This run uses the ASAP7 PDK with modified .lib files. The gates' delay, capacitance and power values were changed, so the results differ from those of the original ASAP7. The other PDK files (.lef, .gds, wire RC) are unchanged.

**src/rtl/dscope_sync_pkg.sv**
```systemverilog
// Shared types, default widths and helpers for the channelised sync strobe generator.
package dscope_sync_pkg;

  localparam int unsigned CHANNELS_DEF = 3;
  localparam int unsigned DIV_W_DEF    = 8;
  localparam int unsigned DLY_W_DEF    = 16;

  typedef enum logic {
    ST_IDLE  = 1'b0,
    ST_ARMED = 1'b1
  } chan_state_e;

  // A divide ratio of zero is treated as one so a channel never stops ticking.
  function automatic int unsigned div_eff(input int unsigned n);
    return (n == 32'd0) ? 32'd1 : n;
  endfunction

endpackage

```
**src/rtl/sync_strobe_chan.sv**
```systemverilog
// One output channel: CE phase counter, delay counter and the armed/idle FSM.
//   state    | meaning
//   ST_IDLE  | no sync pending, waiting for an accepted edge
//   ST_ARMED | counting CE ticks down to the CE-aligned sync strobe
module sync_strobe_chan
  import dscope_sync_pkg::*;
#(
  parameter int unsigned DIV_W = DIV_W_DEF,
  parameter int unsigned DLY_W = DLY_W_DEF,
  parameter bit          ALIGN = 1'b1
) (
  input  logic             clk_i,
  input  logic             rst_i,
  input  logic             edge_i,
  input  logic             retrig_en_i,
  input  logic [DIV_W-1:0] div_i,
  input  logic [DLY_W-1:0] dly_i,
  output logic             ce_o,
  output logic             sync_o,
  output logic             armed_o,
  output logic             busy_nxt_o
);

  localparam logic [DIV_W-1:0] DIV_ONE = DIV_W'(1);
  localparam logic [DLY_W-1:0] DLY_ONE = DLY_W'(1);

  logic [DIV_W-1:0] phase_q, phase_d;
  logic [DIV_W-1:0] neff;
  logic             ce_q, ce_d;
  logic             sync_q, sync_d;
  chan_state_e      state_q, state_d;
  logic [DLY_W-1:0] cnt_q, cnt_d;
  logic [DLY_W-1:0] cnt_src;
  logic             arm_now;

  // ce_d is the CE that becomes visible next cycle; the FSM decides on it so
  // the registered o_sync lands in the same cycle as its o_ce.
  always_comb begin
    neff    = DIV_W'(div_eff(32'(div_i)));
    phase_d = phase_q + DIV_ONE;
    ce_d    = 1'b0;
    if (ALIGN && edge_i) begin
      phase_d = '0;
      ce_d    = 1'b1;
    end else if (phase_q >= neff - DIV_ONE) begin
      phase_d = '0;
      ce_d    = 1'b1;
    end
  end

  always_comb begin
    state_d = state_q;
    cnt_d   = cnt_q;
    sync_d  = 1'b0;
    arm_now = 1'b0;
    unique case (state_q)
      ST_IDLE:  arm_now = edge_i;
      ST_ARMED: arm_now = edge_i && retrig_en_i;
      default:  arm_now = 1'b0;
    endcase
    cnt_src = arm_now ? dly_i : cnt_q;
    if (arm_now || state_q == ST_ARMED) begin
      state_d = ST_ARMED;
      cnt_d   = cnt_src;
      if (ce_d) begin
        if (cnt_src == '0) begin
          state_d = ST_IDLE;
          sync_d  = 1'b1;
        end else begin
          cnt_d = cnt_src - DLY_ONE;
        end
      end
    end
  end

  always_ff @(posedge clk_i) begin
    if (rst_i) begin
      phase_q <= '0;
      ce_q    <= 1'b0;
      sync_q  <= 1'b0;
      state_q <= ST_IDLE;
      cnt_q   <= '0;
    end else begin
      phase_q <= phase_d;
      ce_q    <= ce_d;
      sync_q  <= sync_d;
      state_q <= state_d;
      cnt_q   <= cnt_d;
    end
  end

  assign ce_o       = ce_q;
  assign sync_o     = sync_q;
  assign armed_o    = (state_q == ST_ARMED);
  assign busy_nxt_o = (state_d == ST_ARMED) || sync_d;

endmodule

```
**src/rtl/sync_strobe_gen.sv**
```systemverilog
// Multi-channel sync strobe generator: detects sync request edges and fans
// them out as CE-aligned, per-channel delayed sync strobes.
module sync_strobe_gen
  import dscope_sync_pkg::*;
#(
  parameter int unsigned CHANNELS = CHANNELS_DEF,
  parameter int unsigned DIV_W    = DIV_W_DEF,
  parameter int unsigned DLY_W    = DLY_W_DEF,
  parameter int unsigned ALIGN    = 1
) (
  input  logic                      sys_clk,
  input  logic                      rst,
  input  logic                      i_sync,
  input  logic                      i_retrig_en,
  input  logic [CHANNELS*DIV_W-1:0] i_div,
  input  logic [CHANNELS*DLY_W-1:0] i_dly,
  output logic [CHANNELS-1:0]       o_ce,
  output logic [CHANNELS-1:0]       o_sync,
  output logic                      o_sys_sync,
  output logic                      o_busy,
  output logic                      o_overrun
);

  logic                prev_q;
  logic                sys_sync_q;
  logic                busy_q, busy_d;
  logic                overrun_q, overrun_d;
  logic                edge_det;
  logic [CHANNELS-1:0] armed;
  logic [CHANNELS-1:0] busy_nxt;

  assign edge_det = i_sync & ~prev_q;

  for (genvar g = 0; g < CHANNELS; g++) begin : g_chan
    sync_strobe_chan #(
      .DIV_W (DIV_W),
      .DLY_W (DLY_W),
      .ALIGN (ALIGN != 0)
    ) u_chan (
      .clk_i       (sys_clk),
      .rst_i       (rst),
      .edge_i      (edge_det),
      .retrig_en_i (i_retrig_en),
      .div_i       (i_div[g*DIV_W +: DIV_W]),
      .dly_i       (i_dly[g*DLY_W +: DLY_W]),
      .ce_o        (o_ce[g]),
      .sync_o      (o_sync[g]),
      .armed_o     (armed[g]),
      .busy_nxt_o  (busy_nxt[g])
    );
  end

  always_comb begin
    overrun_d = overrun_q | (edge_det & ~i_retrig_en & (|armed));
    busy_d    = |busy_nxt;
  end

  // prev_q resets high so a request already asserted at reset release is not an edge.
  always_ff @(posedge sys_clk) begin
    if (rst) begin
      prev_q     <= 1'b1;
      sys_sync_q <= 1'b0;
      busy_q     <= 1'b0;
      overrun_q  <= 1'b0;
    end else begin
      prev_q     <= i_sync;
      sys_sync_q <= edge_det;
      busy_q     <= busy_d;
      overrun_q  <= overrun_d;
    end
  end

  assign o_sys_sync = sys_sync_q;
  assign o_busy     = busy_q;
  assign o_overrun  = overrun_q;

endmodule

```
**config.mk**
```make
export PLATFORM = asap7
export DESIGN_NAME = sync_strobe_gen
export DESIGN_NICKNAME = d
export VERILOG_FILES = /design/src/rtl/dscope_sync_pkg.sv /design/src/rtl/sync_strobe_chan.sv /design/src/rtl/sync_strobe_gen.sv
export SDC_FILE = /design/constraint.sdc
export NUM_CORES = 1
export LEC_CHECK = 0
export BC_NLDM_LIB_FILES = /design/modified/asap7sc7p5t_AO_RVT_FF_nldm_211120.lib /design/modified/asap7sc7p5t_INVBUF_RVT_FF_nldm_220122.lib /design/modified/asap7sc7p5t_OA_RVT_FF_nldm_211120.lib /design/modified/asap7sc7p5t_SIMPLE_RVT_FF_nldm_211120.lib /design/modified/asap7sc7p5t_SEQ_RVT_FF_nldm_220123.lib
export BUFFER_PORTS_ARGS = -buffer_cell BUFx2_ASAP7_75t_R
export CAP_MARGIN = 20
export CORE_MARGIN = 1.2
export CORE_UTILIZATION = 65
export CORNER = BC
export DETAILED_ROUTE_END_ITERATION = 8
export PLACE_DENSITY = 0.94
export REMOVE_ABC_BUFFERS = 1
export SYNTH_ARGS = -nofsm -noshare
export SYNTH_HDL_FRONTEND = slang
export SYNTH_SLANG_ARGS = --single-unit
```
**constraint.sdc**
```tcl
# times in ps, capacitances in fF
create_clock -name sys_clk -period 1220 [get_ports sys_clk]
set_input_delay 305 -clock sys_clk [delete_from_list [all_inputs] [get_ports sys_clk]]
set_output_delay 305 -clock sys_clk [all_outputs]
set_load 2 [all_outputs]
```
**asap7_excerpts/config.mk**
```make
# Some lines of asap7/config.mk
# The design's config.mk overrides what is set with ?=.
export DONT_USE_CELLS          = *x1p*_ASAP7* *xp*_ASAP7*
export DONT_USE_CELLS          += SDF* ICG*
export IO_PLACER_H             ?= M4
export IO_PLACER_V             ?= M5
export PLACE_DENSITY ?= 0.60
export MIN_ROUTING_LAYER       ?= M2
export MIN_CLK_ROUTING_LAYER   ?= M4
export MAX_ROUTING_LAYER       ?= M7
```
**asap7_excerpts/tech.lef**
```lef
# Some lines of asap7/lef/asap7_tech_1x_201209.lef
LAYER M2
  TYPE ROUTING ;
  DIRECTION HORIZONTAL ;
  WIDTH 0.018 ;
  PITCH 0.045 0.036 ;
END M2
LAYER M3
  TYPE ROUTING ;
  DIRECTION VERTICAL ;
  PITCH 0.036 ;
  WIDTH 0.018 ;
END M3
LAYER M4
  TYPE ROUTING ;
  DIRECTION HORIZONTAL ;
  PITCH 0.048 ;
  WIDTH 0.024 ;
END M4
LAYER M5
  TYPE ROUTING ;
  DIRECTION VERTICAL ;
  PITCH 0.048 ;
  WIDTH 0.024 ;
END M5
LAYER M6
  TYPE ROUTING ;
  DIRECTION HORIZONTAL ;
  PITCH 0.064 ;
  WIDTH 0.032 ;
END M6
LAYER M7
  TYPE ROUTING ;
  DIRECTION VERTICAL ;
  PITCH 0.064 ;
  WIDTH 0.032 ;
  TYPE ROUTING ;
  DIRECTION VERTICAL ;
END M7
# Some lines of asap7/lef/asap7sc7p5t_28_R_1x_220121a.lef
SITE asap7sc7p5t
  CLASS CORE ;
  SIZE 0.054 BY 0.270 ;
END asap7sc7p5t
```
**asap7_excerpts/setRC.tcl**
```tcl
# Some lines of asap7/setRC.tcl
# kohm/um and fF/um, for estimates until the routed wires are extracted.
set_layer_rc -layer M2 -resistance 4.62311E-02 -capacitance 1.84542E-01
set_layer_rc -layer M3 -resistance 3.63251E-02 -capacitance 1.53955E-01
set_layer_rc -layer M4 -resistance 2.03083E-02 -capacitance 1.89434E-01
set_layer_rc -layer M5 -resistance 1.93005E-02 -capacitance 1.71593E-01
set_layer_rc -layer M6 -resistance 1.18619E-02 -capacitance 1.76146E-01
set_layer_rc -layer M7 -resistance 1.25311E-02 -capacitance 1.47030E-01
set_wire_rc -signal -resistance 3.23151E-02 -capacitance 1.73323E-01
set_wire_rc -clock -resistance 5.13971E-02 -capacitance 1.44549E-01
```
**asap7_excerpts/modified/cells.lib**
```liberty
/* Modified .lib (not the original ASAP7 values) */
/* An excerpt, not the whole library; the values are the modified ones that the flow read. Cells:
   for some kinds of gate, the type with the most instances after synthesis (run 1). It also covers
   part of the worst setup path after synthesis (run 1). Delay tables are given for some arcs of
   that path, cut to the rows and columns near its slews and loads. Where several tables fit an
   arc's edges, the slowest sets its delay; tables that set no delay on this path are left out.
   Further tables are examples, with their first few index points only. Units and nominal
   conditions, the same in each file, are given once. Everything else is left out. */
/* /design/modified/asap7sc7p5t_AO_RVT_FF_nldm_211120.lib (modified) */
library (asap7sc7p5t_AO_RVT_FF_nldm_211120) {
  delay_model : table_lookup;
  capacitive_load_unit (1,ff);
  leakage_power_unit : "1pW";
  time_unit : "1ps";
  voltage_unit : "1V";
  nom_voltage : 0.77;
  lu_table_template (delay_template_7x7_x1) {
    variable_1 : input_net_transition;
    variable_2 : total_output_net_capacitance;
  }
  cell (AO21x1_ASAP7_75t_R) {
    area : 0.08748;
    leakage_power () {
      value : 108.26;
    }
    pin (Y) {
      direction : output;
      function : "(A1 * A2) + (B)";
    }
    pin (A1) {
      direction : input;
      capacitance : 0.830811;
      rise_capacitance : 0.830811;
      fall_capacitance : 0.81954;
    }
    pin (A2) {
      direction : input;
      capacitance : 0.849792;
      rise_capacitance : 0.849792;
      fall_capacitance : 0.849561;
    }
    pin (B) {
      direction : input;
      capacitance : 0.85018;
      rise_capacitance : 0.839936;
      fall_capacitance : 0.85018;
    }
  }
  cell (AO221x2_ASAP7_75t_R) {
    area : 0.16038;
    pin (Y) {
      direction : output;
      function : "(A1 * A2) + (B1 * B2) + (C)";
      timing () {
        related_pin : "A2";
        timing_sense : positive_unate;
        timing_type : combinational;
        when : "(A1 * B1 * !B2 * !C)";
        cell_fall (delay_template_7x7_x1) {
          index_1 ("10, 20");
          index_2 ("1.44, 2.88, 5.76");
          values ( \
            "44.8809, 49.8569, 57.8222", \
            "47.9961, 52.9618, 60.9358" \
          );
        }
      }
    }
    pin (A1) {
      direction : input;
      capacitance : 0.702085;
      rise_capacitance : 0.692371;
      fall_capacitance : 0.702085;
    }
    pin (A2) {
      direction : input;
      capacitance : 0.655835;
      rise_capacitance : 0.653026;
      fall_capacitance : 0.655835;
    }
    pin (B1) {
      direction : input;
      capacitance : 0.764643;
      rise_capacitance : 0.764525;
      fall_capacitance : 0.764643;
    }
    pin (B2) {
      direction : input;
      capacitance : 0.719756;
      rise_capacitance : 0.719756;
      fall_capacitance : 0.713471;
    }
    pin (C) {
      direction : input;
      capacitance : 0.715557;
      rise_capacitance : 0.705781;
      fall_capacitance : 0.715557;
    }
  }
  cell (AO22x2_ASAP7_75t_R) {
    area : 0.1458;
    pin (Y) {
      direction : output;
      function : "(A1 * A2) + (B1 * B2)";
      timing () {
        related_pin : "B1";
        timing_sense : positive_unate;
        timing_type : combinational;
        when : "(!A1 * A2 * B2)";
        cell_fall (delay_template_7x7_x1) {
          index_1 ("10, 20, 40");
          index_2 ("1.44, 2.88");
          values ( \
            "34.0289, 38.2691", \
            "39.3958, 43.6081", \
            "48.6331, 52.9492" \
          );
        }
      }
    }
    pin (A1) {
      direction : input;
      capacitance : 0.767423;
      rise_capacitance : 0.767423;
      fall_capacitance : 0.766945;
    }
    pin (A2) {
      direction : input;
      capacitance : 0.834074;
      rise_capacitance : 0.824108;
      fall_capacitance : 0.834074;
    }
    pin (B1) {
      direction : input;
      capacitance : 0.816571;
      rise_capacitance : 0.816571;
      fall_capacitance : 0.806462;
    }
    pin (B2) {
      direction : input;
      capacitance : 0.869346;
      rise_capacitance : 0.869346;
      fall_capacitance : 0.869298;
    }
  }
}
/* /design/modified/asap7sc7p5t_INVBUF_RVT_FF_nldm_220122.lib (modified) */
library (asap7sc7p5t_INVBUF_RVT_FF_nldm_211120) {
  lu_table_template (delay_template_7x7_x1) {
    variable_1 : input_net_transition;
    variable_2 : total_output_net_capacitance;
  }
  cell (BUFx2_ASAP7_75t_R) {
    area : 0.0729;
    leakage_power () {
      value : 80.0203;
    }
    pin (Y) {
      direction : output;
      function : "A";
    }
    pin (A) {
      direction : input;
      capacitance : 0.652057;
      rise_capacitance : 0.652057;
      fall_capacitance : 0.651678;
    }
  }
  cell (BUFx6f_ASAP7_75t_R) {
    area : 0.1458;
    pin (Y) {
      direction : output;
      function : "A";
      timing () {
        related_pin : "A";
        timing_sense : positive_unate;
        timing_type : combinational;
        cell_fall (delay_template_7x7_x1) {
          index_1 ("5, 10, 20, 40");
          index_2 ("5.76, 11.52");
          values ( \
            "19.8066, 23.8902", \
            "22.3263, 26.4401", \
            "26.9462, 30.9846", \
            "33.6591, 37.8847" \
          );
        }
      }
    }
    pin (A) {
      direction : input;
      capacitance : 1.50647;
      rise_capacitance : 1.50647;
      fall_capacitance : 1.50247;
    }
  }
  cell (INVx1_ASAP7_75t_R) {
    area : 0.04374;
    leakage_power () {
      value : 29.3546;
    }
    pin (Y) {
      direction : output;
      function : "!A";
    }
    pin (A) {
      direction : input;
      capacitance : 0.711065;
      rise_capacitance : 0.711025;
      fall_capacitance : 0.711065;
    }
  }
  cell (INVx2_ASAP7_75t_R) {
    area : 0.05832;
    pin (Y) {
      direction : output;
      function : "!A";
      timing () {
        related_pin : "A";
        timing_sense : negative_unate;
        timing_type : combinational;
        cell_rise (delay_template_7x7_x1) {
          index_1 ("20, 40, 80");
          index_2 ("1.44, 2.88");
          values ( \
            "12.7188, 17.3449", \
            "16.9061, 23.0247", \
            "22.7035, 31.0529" \
          );
        }
      }
    }
    pin (A) {
      direction : input;
      capacitance : 1.37327;
      rise_capacitance : 1.37227;
      fall_capacitance : 1.37327;
    }
  }
}
/* /design/modified/asap7sc7p5t_OA_RVT_FF_nldm_211120.lib (modified) */
library (asap7sc7p5t_OA_RVT_FF_nldm_211120) {
  lu_table_template (delay_template_7x7_x1) {
    variable_1 : input_net_transition;
    variable_2 : total_output_net_capacitance;
  }
  cell (OA21x2_ASAP7_75t_R) {
    area : 0.10206;
    leakage_power () {
      value : 129.048;
    }
    pin (Y) {
      direction : output;
      function : "(A1 * B) + (A2 * B)";
      timing () {
        related_pin : "A1";
        timing_sense : positive_unate;
        timing_type : combinational;
        cell_rise (delay_template_7x7_x1) {
          index_1 ("5, 10");
          index_2 ("1.44, 2.88");
          values ( \
            "14.8333, 17.2333", \
            "16.2193, 18.6199" \
          );
        }
      }
    }
    pin (A1) {
      direction : input;
      capacitance : 0.729661;
      rise_capacitance : 0.719942;
      fall_capacitance : 0.729661;
    }
    pin (A2) {
      direction : input;
      capacitance : 0.765218;
      rise_capacitance : 0.765218;
      fall_capacitance : 0.765137;
    }
    pin (B) {
      direction : input;
      capacitance : 0.750859;
      rise_capacitance : 0.750859;
      fall_capacitance : 0.742517;
    }
  }
}
/* /design/modified/asap7sc7p5t_SIMPLE_RVT_FF_nldm_211120.lib (modified) */
library (asap7sc7p5t_SIMPLE_RVT_FF_nldm_250407) {
  lu_table_template (delay_template_7x7) {
    variable_1 : input_net_transition;
    variable_2 : total_output_net_capacitance;
  }
  power_lut_template (power_template_7x7) {
    variable_1 : input_transition_time;
    variable_2 : total_output_net_capacitance;
  }
  cell (AND3x1_ASAP7_75t_R) {
    area : 0.08748;
    cell_leakage_power : 70.9305;
    leakage_power () {
      value : 70.9305;
    }
    pin (Y) {
      direction : output;
      function : "(A * B * C)";
    }
    pin (A) {
      direction : input;
      capacitance : 0.966917;
      rise_capacitance : 0.965585;
      fall_capacitance : 0.966917;
    }
    pin (B) {
      direction : input;
      capacitance : 0.906422;
      rise_capacitance : 0.906422;
      fall_capacitance : 0.889888;
    }
    pin (C) {
      direction : input;
      capacitance : 0.955217;
      rise_capacitance : 0.955217;
      fall_capacitance : 0.937547;
    }
  }
  cell (AND4x2_ASAP7_75t_R) {
    area : 0.11664;
    pin (Y) {
      direction : output;
      function : "(A * B * C * D)";
      timing () {
        related_pin : "A";
        timing_sense : positive_unate;
        timing_type : combinational;
        cell_rise (delay_template_7x7) {
          index_1 ("20, 40, 80");
          index_2 ("1.44, 2.88, 5.76");
          values ( \
            "33.7395, 37.7241, 44.2101", \
            "39.6495, 43.6925, 50.229", \
            "47.9963, 51.9883, 58.525" \
          );
        }
      }
    }
    pin (A) {
      direction : input;
      capacitance : 0.972135;
      rise_capacitance : 0.970537;
      fall_capacitance : 0.972135;
    }
    pin (B) {
      direction : input;
      capacitance : 0.90819;
      rise_capacitance : 0.90819;
      fall_capacitance : 0.89202;
    }
    pin (C) {
      direction : input;
      capacitance : 0.904823;
      rise_capacitance : 0.904823;
      fall_capacitance : 0.888129;
    }
    pin (D) {
      direction : input;
      capacitance : 0.931065;
      rise_capacitance : 0.931065;
      fall_capacitance : 0.912969;
    }
  }
  cell (NAND2x1_ASAP7_75t_R) {
    area : 0.08748;
    cell_leakage_power : 66.4507;
    leakage_power () {
      value : 66.4507;
    }
    pin (Y) {
      direction : output;
      function : "(!A) + (!B)";
      timing () {
        related_pin : "A";
        timing_sense : negative_unate;
        timing_type : combinational;
        cell_rise (delay_template_7x7) {
          index_1 ("5, 10, 20");
          index_2 ("0.72, 1.44");
          values ( \
            "7.44474, 9.36691", \
            "9.01822, 10.9519", \
            "11.8025, 14.1033" \
          );
        }
      }
      internal_power () {
        related_pin : "B";
        rise_power (power_template_7x7) {
          index_1 ("5, 10");
          index_2 ("0.72, 1.44");
          values ( \
            "0.253812, 0.277499", \
            "0.231492, 0.252042" \
          );
        }
      }
    }
    pin (A) {
      direction : input;
      capacitance : 1.10056;
      rise_capacitance : 1.10056;
      fall_capacitance : 1.06622;
    }
    pin (B) {
      direction : input;
      capacitance : 1.10216;
      rise_capacitance : 1.10052;
      fall_capacitance : 1.10216;
    }
  }
  cell (NOR2x1_ASAP7_75t_R) {
    area : 0.08748;
    cell_leakage_power : 32.5698;
    leakage_power () {
      value : 32.5698;
    }
    pin (Y) {
      direction : output;
      function : "(!A * !B)";
      internal_power () {
        related_pin : "B";
        rise_power (power_template_7x7) {
          index_1 ("5, 10");
          index_2 ("0.72, 1.44");
          values ( \
            "0.856682, 0.87648", \
            "0.83467, 0.851089" \
          );
        }
      }
    }
    pin (A) {
      direction : input;
      capacitance : 1.31822;
      rise_capacitance : 1.27383;
      fall_capacitance : 1.31822;
    }
    pin (B) {
      direction : input;
      capacitance : 1.33607;
      rise_capacitance : 1.33607;
      fall_capacitance : 1.3337;
    }
  }
  cell (NOR2x2_ASAP7_75t_R) {
    area : 0.1458;
    pin (Y) {
      direction : output;
      function : "(!A * !B)";
      timing () {
        related_pin : "A";
        timing_sense : negative_unate;
        timing_type : combinational;
        cell_fall (delay_template_7x7) {
          index_1 ("20, 40");
          index_2 ("1.44, 2.88");
          values ( \
            "17.4664, 21.2226", \
            "22.4573, 27.3979" \
          );
        }
      }
    }
    pin (A) {
      direction : input;
      capacitance : 2.55106;
      rise_capacitance : 2.46692;
      fall_capacitance : 2.55106;
    }
    pin (B) {
      direction : input;
      capacitance : 2.69416;
      rise_capacitance : 2.69416;
      fall_capacitance : 2.68906;
    }
  }
  cell (OR3x1_ASAP7_75t_R) {
    area : 0.08748;
    cell_leakage_power : 52.4208;
    leakage_power () {
      value : 52.4208;
    }
    pin (Y) {
      direction : output;
      function : "(A) + (B) + (C)";
    }
    pin (A) {
      direction : input;
      capacitance : 0.810582;
      rise_capacitance : 0.810582;
      fall_capacitance : 0.809059;
    }
    pin (B) {
      direction : input;
      capacitance : 0.760352;
      rise_capacitance : 0.74581;
      fall_capacitance : 0.760352;
    }
    pin (C) {
      direction : input;
      capacitance : 0.801372;
      rise_capacitance : 0.785122;
      fall_capacitance : 0.801372;
    }
  }
  cell (OR3x2_ASAP7_75t_R) {
    area : 0.10206;
    pin (Y) {
      direction : output;
      function : "(A) + (B) + (C)";
      timing () {
        related_pin : "A";
        timing_sense : positive_unate;
        timing_type : combinational;
        cell_fall (delay_template_7x7) {
          index_1 ("10, 20");
          index_2 ("1.44, 2.88");
          values ( \
            "27.0705, 30.3605", \
            "30.2917, 33.5747" \
          );
        }
      }
    }
    pin (A) {
      direction : input;
      capacitance : 0.811668;
      rise_capacitance : 0.811668;
      fall_capacitance : 0.810385;
    }
    pin (B) {
      direction : input;
      capacitance : 0.760286;
      rise_capacitance : 0.745602;
      fall_capacitance : 0.760286;
    }
    pin (C) {
      direction : input;
      capacitance : 0.797826;
      rise_capacitance : 0.781656;
      fall_capacitance : 0.797826;
    }
  }
  cell (XNOR2x2_ASAP7_75t_R) {
    area : 0.16038;
    cell_leakage_power : 106.512;
    leakage_power () {
      value : 106.512;
    }
    pin (Y) {
      direction : output;
      function : "(A * B) + (!A * !B)";
      timing () {
        related_pin : "A";
        timing_sense : non_unate;
        timing_type : combinational;
        cell_rise (delay_template_7x7) {
          index_1 ("5, 10, 20");
          index_2 ("1.44, 2.88");
          values ( \
            "24.675, 27.3732", \
            "26.0499, 28.7546", \
            "28.4564, 31.1575" \
          );
        }
      }
    }
    pin (A) {
      direction : input;
      capacitance : 1.158;
      rise_capacitance : 1.15114;
      fall_capacitance : 1.158;
    }
    pin (B) {
      direction : input;
      capacitance : 1.08534;
      rise_capacitance : 1.08534;
      fall_capacitance : 0.982492;
    }
  }
}
/* /design/modified/asap7sc7p5t_SEQ_RVT_FF_nldm_220123.lib (modified) */
library (asap7sc7p5t_SEQ_RVT_FF_nldm_220123) {
  lu_table_template (delay_template_7x7) {
    variable_1 : input_net_transition;
    variable_2 : total_output_net_capacitance;
  }
  power_lut_template (passive_power_template_7x1) {
    variable_1 : input_transition_time;
  }
  cell (DFFHQNx1_ASAP7_75t_R) {
    area : 0.2916;
    leakage_power () {
      value : 161.247;
    }
    pin (QN) {
      direction : output;
      function : "IQN";
      timing () {
        related_pin : "CLK";
        timing_sense : non_unate;
        timing_type : rising_edge;
        cell_rise (delay_template_7x7) {
          index_1 ("5, 10, 20");
          index_2 ("0.72, 1.44");
          values ( \
            "54.3454, 59.7088", \
            "56.8778, 62.1771", \
            "61.0056, 66.3723" \
          );
        }
      }
    }
    pin (CLK) {
      direction : input;
      capacitance : 0.600311;
      rise_capacitance : 0.595066;
      fall_capacitance : 0.600311;
      internal_power () {
        when : "(!D * !QN)";
        fall_power (passive_power_template_7x1) {
          index_1 ("5, 10, 20");
          values ( \
            "0.70804, 0.702325, 0.697238" \
          );
        }
      }
    }
    pin (D) {
      direction : input;
      capacitance : 0.714552;
      rise_capacitance : 0.714552;
      fall_capacitance : 0.712144;
    }
    ff (IQN,IQNN) {
      clocked_on : "CLK";
      next_state : "!D";
    }
  }
}
```
Results with the modified .lib:
# Cells and area after synthesis (run 1), for the excerpt's cell types
[synth_cell_usage]
columns = ["cell", "count", "area_um2"]
rows = [
  ["DFFHQNx1", 85, 24.786],
  ["NOR2x1", 80, 6.998],
  ["INVx1", 66, 2.887],
  ["NAND2x1", 65, 5.686],
  ["AND3x1", 55, 4.811],
  ["AO21x1", 49, 4.287],
  ["OA21x2", 41, 4.184],
  ["BUFx2", 35, 2.552],
  ["OR3x1", 33, 2.887],
  ["XNOR2x2", 15, 2.406],
  ["BUFx6f", 11, 1.604],
  ["INVx2", 3, 0.175],
  ["AO221x2", 1, 0.160],
  ["AO22x2", 1, 0.146],
  ["NOR2x2", 1, 0.146],
  ["AND4x2", 1, 0.117],
  ["OR3x2", 1, 0.102],
  ["other types (33)", 297, 35.925],
  ["total", 840, 99.858],
]

# Slew, load and delay along the worst setup path after synthesis (run 1)
# Ideal clock, no wire load.
[synth_path_start]
path_kind = "input to register"
input_arrival_ps = 305.0
[synth_arcs]
columns = ["cell", "arc", "edge_in_out", "in_slew_ps", "fanout", "load_cap_fF", "cell_delay_ps"]
rows = [
  ["BUFx6f", "A -> Y", "fall -> fall", 0.0, 7, 6.98, 18.1],
  ["OR5x1", "E -> Y", "fall -> fall", 13.8, 1, 1.50, 41.0],
  ["BUFx6f", "A -> Y", "fall -> fall", 17.7, 9, 8.51, 27.8],
  ["AO22x2", "B1 -> Y", "fall -> fall", 16.2, 1, 0.66, 35.1],
  ["AO221x2", "A2 -> Y", "fall -> fall", 12.6, 2, 2.51, 49.4],
  ["AOI21x1", "B -> Y", "fall -> rise", 22.1, 1, 0.97, 21.2],
  ["AND4x2", "A -> Y", "rise -> rise", 25.2, 5, 5.06, 44.2],
  ["NOR2x2", "A -> Y", "rise -> fall", 28.5, 2, 2.32, 22.2],
  ["BUFx6f", "A -> Y", "fall -> fall", 24.2, 10, 8.98, 30.6],
  ["OR3x2", "A -> Y", "fall -> fall", 17.1, 2, 2.39, 31.5],
  ["AO221x1", "B1 -> Y", "fall -> fall", 14.3, 1, 1.37, 39.8],
  ["INVx2", "A -> Y", "fall -> rise", 20.4, 1, 0.71, 10.5],
]
[synth_path_end]
t_arrival_ps = 676.5
required_time_ps = 1196.1
path_slack_ps = 519.6

Results with the modified .lib:
==> results.cfg, run 1 <==
[detailed_routing]
drc = 0
via_per_inst = 7.75
drt_iter0_drc = 230
firstDrtPassIters = 4
wl_um = 1820
avgRoutedWirePerCell_um = 1.88
dr_total_vias = 7505
postRouteAntennaNets = 0

[floorplanning]
die_x_um = 14.8
core_um2 = 150
num_rows = 45
io_pins = 85
die-area_um2 = 219
initial_utilization = 0.668
die_h_um = 14.8

[clock_network]
path_clk_slew_ps = 32
numCtsBuffers = 9
cts_setup_buffers = 0
cts_htree_levels = 3
cts_resized = 0
clock-root-buffer = BUFx4
cts_tree = built
clock_latency_ps = 80
cts.sinks = 85
clockBufferDepth = 2
hold_buffers = 0

[critical_path]
slowest_stage = AND3x1
cp_max_fo = 11
endpoint_kind = flop
critPathBufInv = 1
slowest_delay_ps = 78
required_ps = 1279
crit_chain = BUFx2 > OR5x1 > NOR2x1 > NOR2x1 > OAI22x1 > AO21x1 > AO21x1 > AND3x1 > AND4x1 > AO221x1
start_kind = input port
crit_family = simple AND/OR/NAND/NOR gates
worstPathArrival_ps = 743
path_class = in -> reg

[logic_synthesis]
syn_avg_cell_area_um2 = 0.119
synthCells = 840
synth_most_common_cell = DFFHQNx1
synth_seq_cells = 85
yosys.area.top_type = DFFHQNx1
synth_xor_area_frac = 0.0353
yosys_warnings = 1
synthFlopType = DFFHQNx1
synth_area_leaders = DFFHQNx1 (25%), NOR2x1 (7.0%), NAND2x1 (5.7%)
synthAdderAreaFrac = 0
synthesis.area_um2 = 99.9
yosys.area_share.simple = 0.342
synth_compound_area_frac = 0.287
synth_comb_area_leader = simple AND/OR/NAND/NOR gates
ys_seq_area_frac = 0.248
synth-async-reset-ratio = 0
synth_top_area_frac = 0.248
yosys-top-cells-count = DFFHQNx1 (85), NOR2x1 (80), INVx1 (66)
synthDistinctLibCells = 50

[cells_and_area]
antenna_cells = 0
drive_gt1_frac = 0.332
multi_input_area_um2 = 66.3
fillCellCount = 817
area.growth.synth_to_final_pct = 5.10
utilization = 0.702
regArea_um2 = 24.8
nets = 950

[power_and_ir_drop]
leakage_nw = 66.4
finalPower_mw = 0.309
max-vdd-ir-drop_uv = 875
p_per_area_nw_per_um2 = 2950

[sta]
timing.hold.ws_ps = 58.2
fmax_mhz = 1460
hold_viol_final = 0
skew_ps = 6.80
rsz0062_at_grt = no
period_needed_ps = 684
slew_viol_final = 0
slew_headroom = 0.329
min_period_over_period = 0.561
finalSetupViolCount = 0
tightest_slew_ps = 215
tns_ps = 0

[placement]
port_buffers = 84
dpl.hpwl_um = 1360
gp_congestion = 0.577

[grt]
grt_pass1_wl_um = 2970
top_usage_layer = M2
grt_util_all_layers = 0.102
m3_usage = 0.205
grt_max_degree = 38
grt_pass1_vias = 6841
grt_use_m4 = 0.0257
grt_use_m2 = 0.232
gr-total-overflow = 0

[run]
max_cap_violations = 0

[outcome]
status = completed

[min_path]
hp-class = reg -> reg
## where the power goes
group	switching, mW	total [mW]	internal [mW]
Sequential	0.00634	0.115	0.109
Clock	0.0440	0.0899	0.0459
Combinational	0.0545	0.104	0.0499
## area by class of cell
class                   instances  area share
clock buffers                  12      0.0147
inverters                      69      0.0293
clock inverters                 4     0.00347
flip-flops and latches         85       0.236
repair buffers                 85      0.0592
multi-input cells             624       0.632
well taps                      90      0.0250
## cells in the final DEF, fill, tap and decap left out, types with 6 or more instances in the layout
cell type / count
OR2x2: 24
XNOR2x2: 15
NAND2x1: 65
DFFHQNx1: 85
OAI22x1: 13
AO32x1: 10
OR4x1: 15
AOI21x1: 20
AO21x1: 49
OA211x2: 27
XOR2x2: 7
OAI21x1: 24
BUFx4: 9
NOR3x1: 10
AOI211x1: 9
AND2x2: 46
AND4x1: 14
AOI221x1: 7
OA21x2: 41
BUFx2: 85
NOR2x1: 80
AND3x1: 55
OR5x1: 6
AO221x1: 14
INVx1: 65
OR3x1: 33
## cell families after synthesis
group	count (synthesis)
compound gates	236
xor+xnor	22
buf+inv	131
flops	85
simple gates	366
## stage by stage
step                cell area [µm²]  instances  worst slack, ps
finish                          105        969              536
global route                    105        969              527
CTS                             105        969              542
detailed placement              103        953              455
global placement                103        953              463
floorplan                      94.2        778              512
## path summary, 6_finish.rpt
kind | start | end | slack, ps | depth (start not counted)
hold / removal | g_chan[0].u_chan.cnt_q[12]$_SDFFE_PP0P_ | g_chan[0].u_chan.cnt_q[12]$_SDFFE_PP0P_ | 58 | 1
setup reg to reg | g_chan[2].u_chan.armed_o$_SDFF_PP0_ | g_chan[2].u_chan.cnt_q[12]$_SDFFE_PP0P_ | 684 | 9
setup / recovery | i_div[1] | g_chan[0].u_chan.cnt_q[8]$_SDFFE_PP0P_ | 536 | 10
hold reg to reg | g_chan[0].u_chan.cnt_q[12]$_SDFFE_PP0P_ | g_chan[0].u_chan.cnt_q[12]$_SDFFE_PP0P_ | 58 | 1
## state kept, by name, summed over array words and instances, names as in the netlist
register               cells
o_busy                     1
g_chan.u_chan.phase_q     24
o_sys_sync                 1
prev_q                     1
g_chan.u_chan.ce_o         3
g_chan.u_chan.sync_o       3
g_chan.u_chan.cnt_q       48
o_overrun                  1
g_chan.u_chan.armed_o      3
## layer usage
metal,vias to the layer above,wire [µm],share of wire
M1,3036,-,-
M2,3973,689,0.38
M3,432,877,0.48
M4,64,195,0.11
M5,0,58,0.032
M6,0,0,0
M7,-,0,0
No activity file was read; power rests on OpenSTA's default activity.
==> run 2: changes to the inputs <==
--- a/config.mk
+++ b/config.mk
@@ -5,14 +5,15 @@
 export SDC_FILE = /design/constraint.sdc
 export NUM_CORES = 1
 export LEC_CHECK = 0
+export ABC_AREA = 1
 export BC_NLDM_LIB_FILES = /design/modified/asap7sc7p5t_AO_RVT_FF_nldm_211120.lib /design/modified/asap7sc7p5t_INVBUF_RVT_FF_nldm_220122.lib /design/modified/asap7sc7p5t_OA_RVT_FF_nldm_211120.lib /design/modified/asap7sc7p5t_SIMPLE_RVT_FF_nldm_211120.lib /design/modified/asap7sc7p5t_SEQ_RVT_FF_nldm_220123.lib
 export BUFFER_PORTS_ARGS = -buffer_cell BUFx2_ASAP7_75t_R
 export CAP_MARGIN = 20
 export CORE_MARGIN = 1.2
-export CORE_UTILIZATION = 65
+export CORE_UTILIZATION = 61
 export CORNER = BC
 export DETAILED_ROUTE_END_ITERATION = 8
-export PLACE_DENSITY = 0.94
+export PLACE_DENSITY = 0.89
 export REMOVE_ABC_BUFFERS = 1
 export SYNTH_ARGS = -nofsm -noshare
 export SYNTH_HDL_FRONTEND = slang
==> constraint.sdc (replaced) <==
# times in ps, capacitances in fF
create_clock -name sys_clk -period 640 [get_ports sys_clk]
set_input_delay 160 -clock sys_clk [delete_from_list [all_inputs] [get_ports sys_clk]]
set_output_delay 160 -clock sys_clk [all_outputs]
set_load 2 [all_outputs]
Results with the modified .lib:
==> results.cfg, run 2 <==
[logic_synthesis]
synthCells = 981
synth_xor_area_frac = 0.0345
synthesis.area_um2 = 107
synthFlopType = DFFHQNx1
yosys.area_share.simple = 0.416
ys_seq_area_frac = 0.231
synthDistinctLibCells = 34
syn_avg_cell_area_um2 = 0.110
synth_top_area_frac = 0.231
synth_seq_cells = 85
yosys.area.top_type = DFFHQNx1
yosys-top-cells-count = NAND2x1 (273), INVx1 (171), OAI21x1 (95)
synth_most_common_cell = NAND2x1
synth-async-reset-ratio = 0
synth_comb_area_leader = simple AND/OR/NAND/NOR gates
synth_area_leaders = DFFHQNx1 (23%), NAND2x1 (22%), OAI21x1 (10%)
synth_compound_area_frac = 0.206
yosys_warnings = 1
synthAdderAreaFrac = 0.00366

[critical_path]
r2r-start = prev_q$_SDFF_PP1_
endpoint_kind = flop
worstRegToRegCells = 17
required_ps = 703
worst-path-stages = 18
cp-startpoint = i_sync
slowest_delay_ps = 48
start_kind = input port
critPathBufInv = 6
crit_family = simple AND/OR/NAND/NOR gates
crit_end = g_chan[2].u_chan.cnt_q[10]$_SDFFE_PP0P_
r2r-end = g_chan[2].u_chan.cnt_q[10]$_SDFFE_PP0P_
r2r_setup_slack_ps = 158
slowest_stage = NAND2x2
worstPathArrival_ps = 571
cp_max_fo = 19
crit_chain = BUFx2 > NAND2x2 > INVx4 > NAND2x2 > INVx3 > NAND2x1 > NAND2x1 > NAND2x1 > INVx1 > NAND2x1 > INVx1 > NAND2x1 > OA31x2 > NAND2x1 > INVx1 > NAND2x1 > XOR2x2 > OA21x2
path_common_cell = NAND2x1
path_class = in -> reg

[sta]
timing.hold.ws_ps = 59.7
tns_ps = 0
period_needed_ps = 508
skew_ps = 6.77
fmax_mhz = 1970
rsz0062_at_grt = no
min_period_over_period = 0.794
tightest_slew_ps = 256
slew_headroom = 0.199
finalSetupViolCount = 0
fin_ws_ps = 132
slew_viol_final = 0
hold_viol_final = 0

[floorplanning]
die_x_um = 15.7
num_rows = 48
core_um2 = 171
io_pins = 85
initial_utilization = 0.627
die-area_um2 = 246
die_h_um = 15.7

[cells_and_area]
reg_top3 = g_chan.u_chan.cnt_q: 48 flops, g_chan.u_chan.phase_q: 24 flops
drive_gt1_frac = 0.255
stdcell_count = 1150
largest_register_ffs = 48
area.growth.synth_to_final_pct = 7.60
fillCellCount = 932
nets = 1125
regMostFlops = g_chan.u_chan.cnt_q
final_common_cell = NAND2x1
finalInstanceArea_um2 = 116
utilization = 0.674
antenna_cells = 0
layout_common_cells = NAND2x1 (273), INVx1 (171), OAI21x1 (95), BUFx2 (86), DFFHQNx1 (85)

[placement]
place_ws_ps = 53.2
gp_congestion = 0.557
dpl.hpwl_um = 1420
place_area_um2 = 114
port_buffers = 84
placed_cells = 1134

[outcome]
status = completed

[detailed_routing]
drt_iter0_drc = 114
dr_total_vias = 7347
firstDrtPassIters = 3
wl_um = 1760
via_per_inst = 6.39
avgRoutedWirePerCell_um = 1.53
drc = 0
postRouteAntennaNets = 0

[clock_network]
cts_resized = 0
clock_latency_ps = 79
cts_setup_buffers = 0
path_clk_slew_ps = 31
clockBufferDepth = 2
hold_buffers = 0
numCtsBuffers = 9
cts.sinks = 85
clock-root-buffer = BUFx4
cts_htree_levels = 3
cts_tree = built

[power_and_ir_drop]
leakage_nw = 70.4
p_per_area_nw_per_um2 = 5260
max-vdd-ir-drop_uv = 1750
finalPower_mw = 0.608

[grt]
grt_util_all_layers = 0.0911
gr-total-overflow = 0
grt_max_degree = 46
grt_pass1_vias = 7311
grt_pass1_wl_um = 3030

[run]
max_cap_violations = 0

[min_path]
hp-class = reg -> reg
run 2: changes by cell type after synthesis, moves of 40 or more:
cell,delta
AO21x1,-41
NAND3x1,+46
INVx1,+105
AND2x2,-40
OAI21x1,+71
NOR2x1,-45
NAND2x1,+208
run 2: worst min path at each step:
stage	to	startpoint	cells past startpoint	slack, ps
after detailed placement	g_chan[1].u_chan.cnt_q[15]$_SDFFE_PP0P_	g_chan[1].u_chan.cnt_q[15]$_SDFFE_PP0P_	1	57
after floorplan	g_chan[1].u_chan.cnt_q[15]$_SDFFE_PP0P_	g_chan[1].u_chan.cnt_q[15]$_SDFFE_PP0P_	1	55
after global placement	g_chan[1].u_chan.cnt_q[0]$_SDFFE_PP0P_	g_chan[1].u_chan.cnt_q[0]$_SDFFE_PP0P_	1	57
after CTS	g_chan[1].u_chan.cnt_q[0]$_SDFFE_PP0P_	g_chan[1].u_chan.cnt_q[0]$_SDFFE_PP0P_	1	60
after global routing	g_chan[1].u_chan.cnt_q[15]$_SDFFE_PP0P_	g_chan[1].u_chan.cnt_q[15]$_SDFFE_PP0P_	1	62
final	g_chan[1].u_chan.cnt_q[0]$_SDFFE_PP0P_	g_chan[1].u_chan.cnt_q[0]$_SDFFE_PP0P_	1	60
run 2: power breakdown:
group	internal [mW]	switching (mW)	total [mW]
Sequential	0.210	0.0125	0.223
Clock	0.0654	0.0799	0.145
Combinational	0.102	0.138	0.240
run 2: logic make-up (layout without fill, tap and decap cells):
| group | Yosys count | after routing |
|---|---|---|
| AND/OR/NAND/NOR | 454 | 454 |
| adder cells (fa/ha/maj) | 3 | 3 |
| flip-flops | 85 | 85 |
| buffers and inverters | 223 | 296 |
| XOR/XNOR | 23 | 23 |
| AO/OA/AOI/OAI | 193 | 193 |
run 2: layer usage:
| layer | vias to the layer above | share of wire | wire length, µm | GRT usage |
|---|---|---|---|---|
| M2 | 3835 | 0.39 | 678 | 0.201 |
| M3 | 266 | 0.50 | 877 | 0.192 |
| M6 | 0 | 0 | 0 | 0 |
| M7 | - | 0 | 0 | 0 |
| M4 | 54 | 0.078 | 137 | 0.0216 |
| M1 | 3192 | - | - | - |
| M5 | 0 | 0.035 | 62 | 0.0253 |
run 2: cell type report:
type | instances | area (µm²) | area share
clock buffers | 13 | 1.30 | 0.0112
clock inverters | 3 | 0.467 | 0.00403
inverters | 193 | 8.95 | 0.0774
multi-input cells | 673 | 70.9 | 0.613
flip-flops and latches | 85 | 24.8 | 0.214
well taps | 96 | 2.80 | 0.0242
repair buffers | 87 | 6.44 | 0.0557
==> run 3: changes to the inputs <==
==> constraint.sdc (replaced) <==
# times in ps, capacitances in fF
create_clock -name sys_clk -period 535 [get_ports sys_clk]
set_input_delay 133.75 -clock sys_clk [delete_from_list [all_inputs] [get_ports sys_clk]]
set_output_delay 133.75 -clock sys_clk [all_outputs]
set_load 2 [all_outputs]
Results with the modified .lib:
==> results.cfg, run 3 (synthesized netlist as in run 2, its figures left out) <==
[outcome]
status = completed

[run]
max_cap_violations = 0

[min_path]
hp-class = reg -> reg

[floorplanning]
initial_utilization = 0.627
io_pins = 85
core_um2 = 171
die_x_um = 15.7
die_h_um = 15.7
num_rows = 48
die-area_um2 = 246

[power_and_ir_drop]
max-vdd-ir-drop_uv = 1980
p_per_area_nw_per_um2 = 6220
leakage_nw = 71.4

[critical_path]
path_common_cell = NAND2x1
crit_end = g_chan[1].u_chan.cnt_q[3]$_SDFFE_PP0P_
r2r-start = g_chan[1].u_chan.armed_o$_SDFF_PP0_
endpoint_kind = flop
path_class = reg -> reg
r2r-end = g_chan[1].u_chan.cnt_q[3]$_SDFFE_PP0P_
worstPathArrival_ps = 506
slowest_stage = DFFHQNx1
r2r_setup_slack_ps = 92
start_kind = flop
slowest_delay_ps = 86
cp-startpoint = g_chan[1].u_chan.armed_o$_SDFF_PP0_
worstRegToRegCells = 16
cp_max_fo = 29
required_ps = 598
crit_chain = INVx3 > NAND2x1 > NAND2x2 > BUFx3 > NAND2x1 > NAND2x1 > NAND2x1 > NOR2x1 > AND2x2 > NAND3x1 > INVx1 > NAND2x1 > NAND2x2 > INVx3 > NAND2x1 > NAND2x1

[cells_and_area]
utilization = 0.678
area.growth.synth_to_final_pct = 8.18
drive_gt1_frac = 0.262
antenna_cells = 0
fillCellCount = 950
layout_common_cells = NAND2x1 (273), INVx1 (171), OAI21x1 (95), BUFx2 (89), DFFHQNx1 (85)
final_common_cell = NAND2x1
reg_top3 = g_chan.u_chan.cnt_q: 48 flops, g_chan.u_chan.phase_q: 24 flops
largest_register_ffs = 48
regMostFlops = g_chan.u_chan.cnt_q
nets = 1134

[sta]
tns_ps = 0
timing.hold.ws_ps = 59.8
period_needed_ps = 443
fmax_mhz = 2260
slew_headroom = 0.282
tightest_slew_ps = 230
min_period_over_period = 0.828
hold_viol_final = 0
slew_viol_final = 0
rsz0062_at_grt = no
skew_ps = 5.08
finalSetupViolCount = 0

[grt]
grt_util_all_layers = 0.0903
gr-total-overflow = 0
grt_pass1_wl_um = 2990
grt_pass1_vias = 7274
grt_max_degree = 46

[clock_network]
cts_tree = built
hold_buffers = 0
clock-root-buffer = BUFx4
cts_setup_buffers = 0
clockBufferDepth = 2
numCtsBuffers = 9
path_clk_slew_ps = 29
cts_htree_levels = 3
cts.sinks = 85
clock_latency_ps = 76
cts_resized = 0

[detailed_routing]
postRouteAntennaNets = 0
drc = 0
avgRoutedWirePerCell_um = 1.52
drt_iter0_drc = 61
wl_um = 1770
via_per_inst = 6.43
dr_total_vias = 7456
firstDrtPassIters = 4

[placement]
port_buffers = 84
gp_congestion = 0.568
dpl.hpwl_um = 1420
-- run 3: critical path: cells and delay by family, from the launching register on --
family,cells,cell delay (ps)
DFF,1,86
buffers and inverters,4,111
and+or+nand+nor,12,221
-- run 3: layer usage --
layer | GRT usage | share of wire | vias up | routed length [µm]
M1 | - | - | 3210 | -
M2 | 0.193 | 0.39 | 3902 | 681
M3 | 0.193 | 0.50 | 290 | 886
M4 | 0.0206 | 0.073 | 54 | 129
M5 | 0.0306 | 0.039 | 0 | 69
M6 | 0 | 0 | 0 | 0
M7 | 0 | 0 | - | 0
-- run 3: per-stage QoR --
| step | area, µm² | setup WS, ps | std cells | power, mW |
|---|---|---|---|---|
| 4_1_cts | 116 | 97.4 | 1159 | 0.726 |
| 3_3_place_gp | 115 | 26.2 | 1143 | 0.562 |
| 5_1_grt | 116 | 74.6 | 1159 | 0.746 |
| 3_5_place_dp | 115 | 22.0 | 1143 | 0.564 |
| 6_report | 116 | 91.8 | 1159 | 0.723 |
| 2_1_floorplan | 105 | 24.3 | 951 | 0.517 |
-- run 3: power by group --
group	switching, mW	total, mW	leakage, nW	internal [mW]
clock	0.0886	0.168	0.969	0.0791
sequential	0.0149	0.266	14.8	0.251
combinational	0.166	0.290	55.6	0.124
-- run 3: worst min-delay path by stage --
| stage | slack [ps] | endpoint | from | depth (start not counted) |
|---|---|---|---|---|
| after global routing | 61 | g_chan[1].u_chan.cnt_q[0]$_SDFFE_PP0P_ | g_chan[1].u_chan.cnt_q[0]$_SDFFE_PP0P_ | 1 |
| final | 60 | g_chan[1].u_chan.cnt_q[0]$_SDFFE_PP0P_ | g_chan[1].u_chan.cnt_q[0]$_SDFFE_PP0P_ | 1 |
| after detailed placement | 57 | g_chan[1].u_chan.cnt_q[0]$_SDFFE_PP0P_ | g_chan[1].u_chan.cnt_q[0]$_SDFFE_PP0P_ | 1 |
| after floorplan | 55 | g_chan[1].u_chan.cnt_q[15]$_SDFFE_PP0P_ | g_chan[1].u_chan.cnt_q[15]$_SDFFE_PP0P_ | 1 |
| after CTS | 60 | g_chan[1].u_chan.cnt_q[0]$_SDFFE_PP0P_ | g_chan[1].u_chan.cnt_q[0]$_SDFFE_PP0P_ | 1 |
| after global placement | 57 | g_chan[1].u_chan.cnt_q[0]$_SDFFE_PP0P_ | g_chan[1].u_chan.cnt_q[0]$_SDFFE_PP0P_ | 1 |
-- run 3: area by class of cell --
cell class	instances	area, µm²	area share
multi-input cells	673	70.9	0.610
clock inverters	1	0.0875	0.000752
clock buffers	15	1.40	0.0120
well taps	96	2.80	0.0241
repair buffers	96	7.35	0.0632
flip-flops and latches	85	24.8	0.213
inverters	193	8.95	0.0770
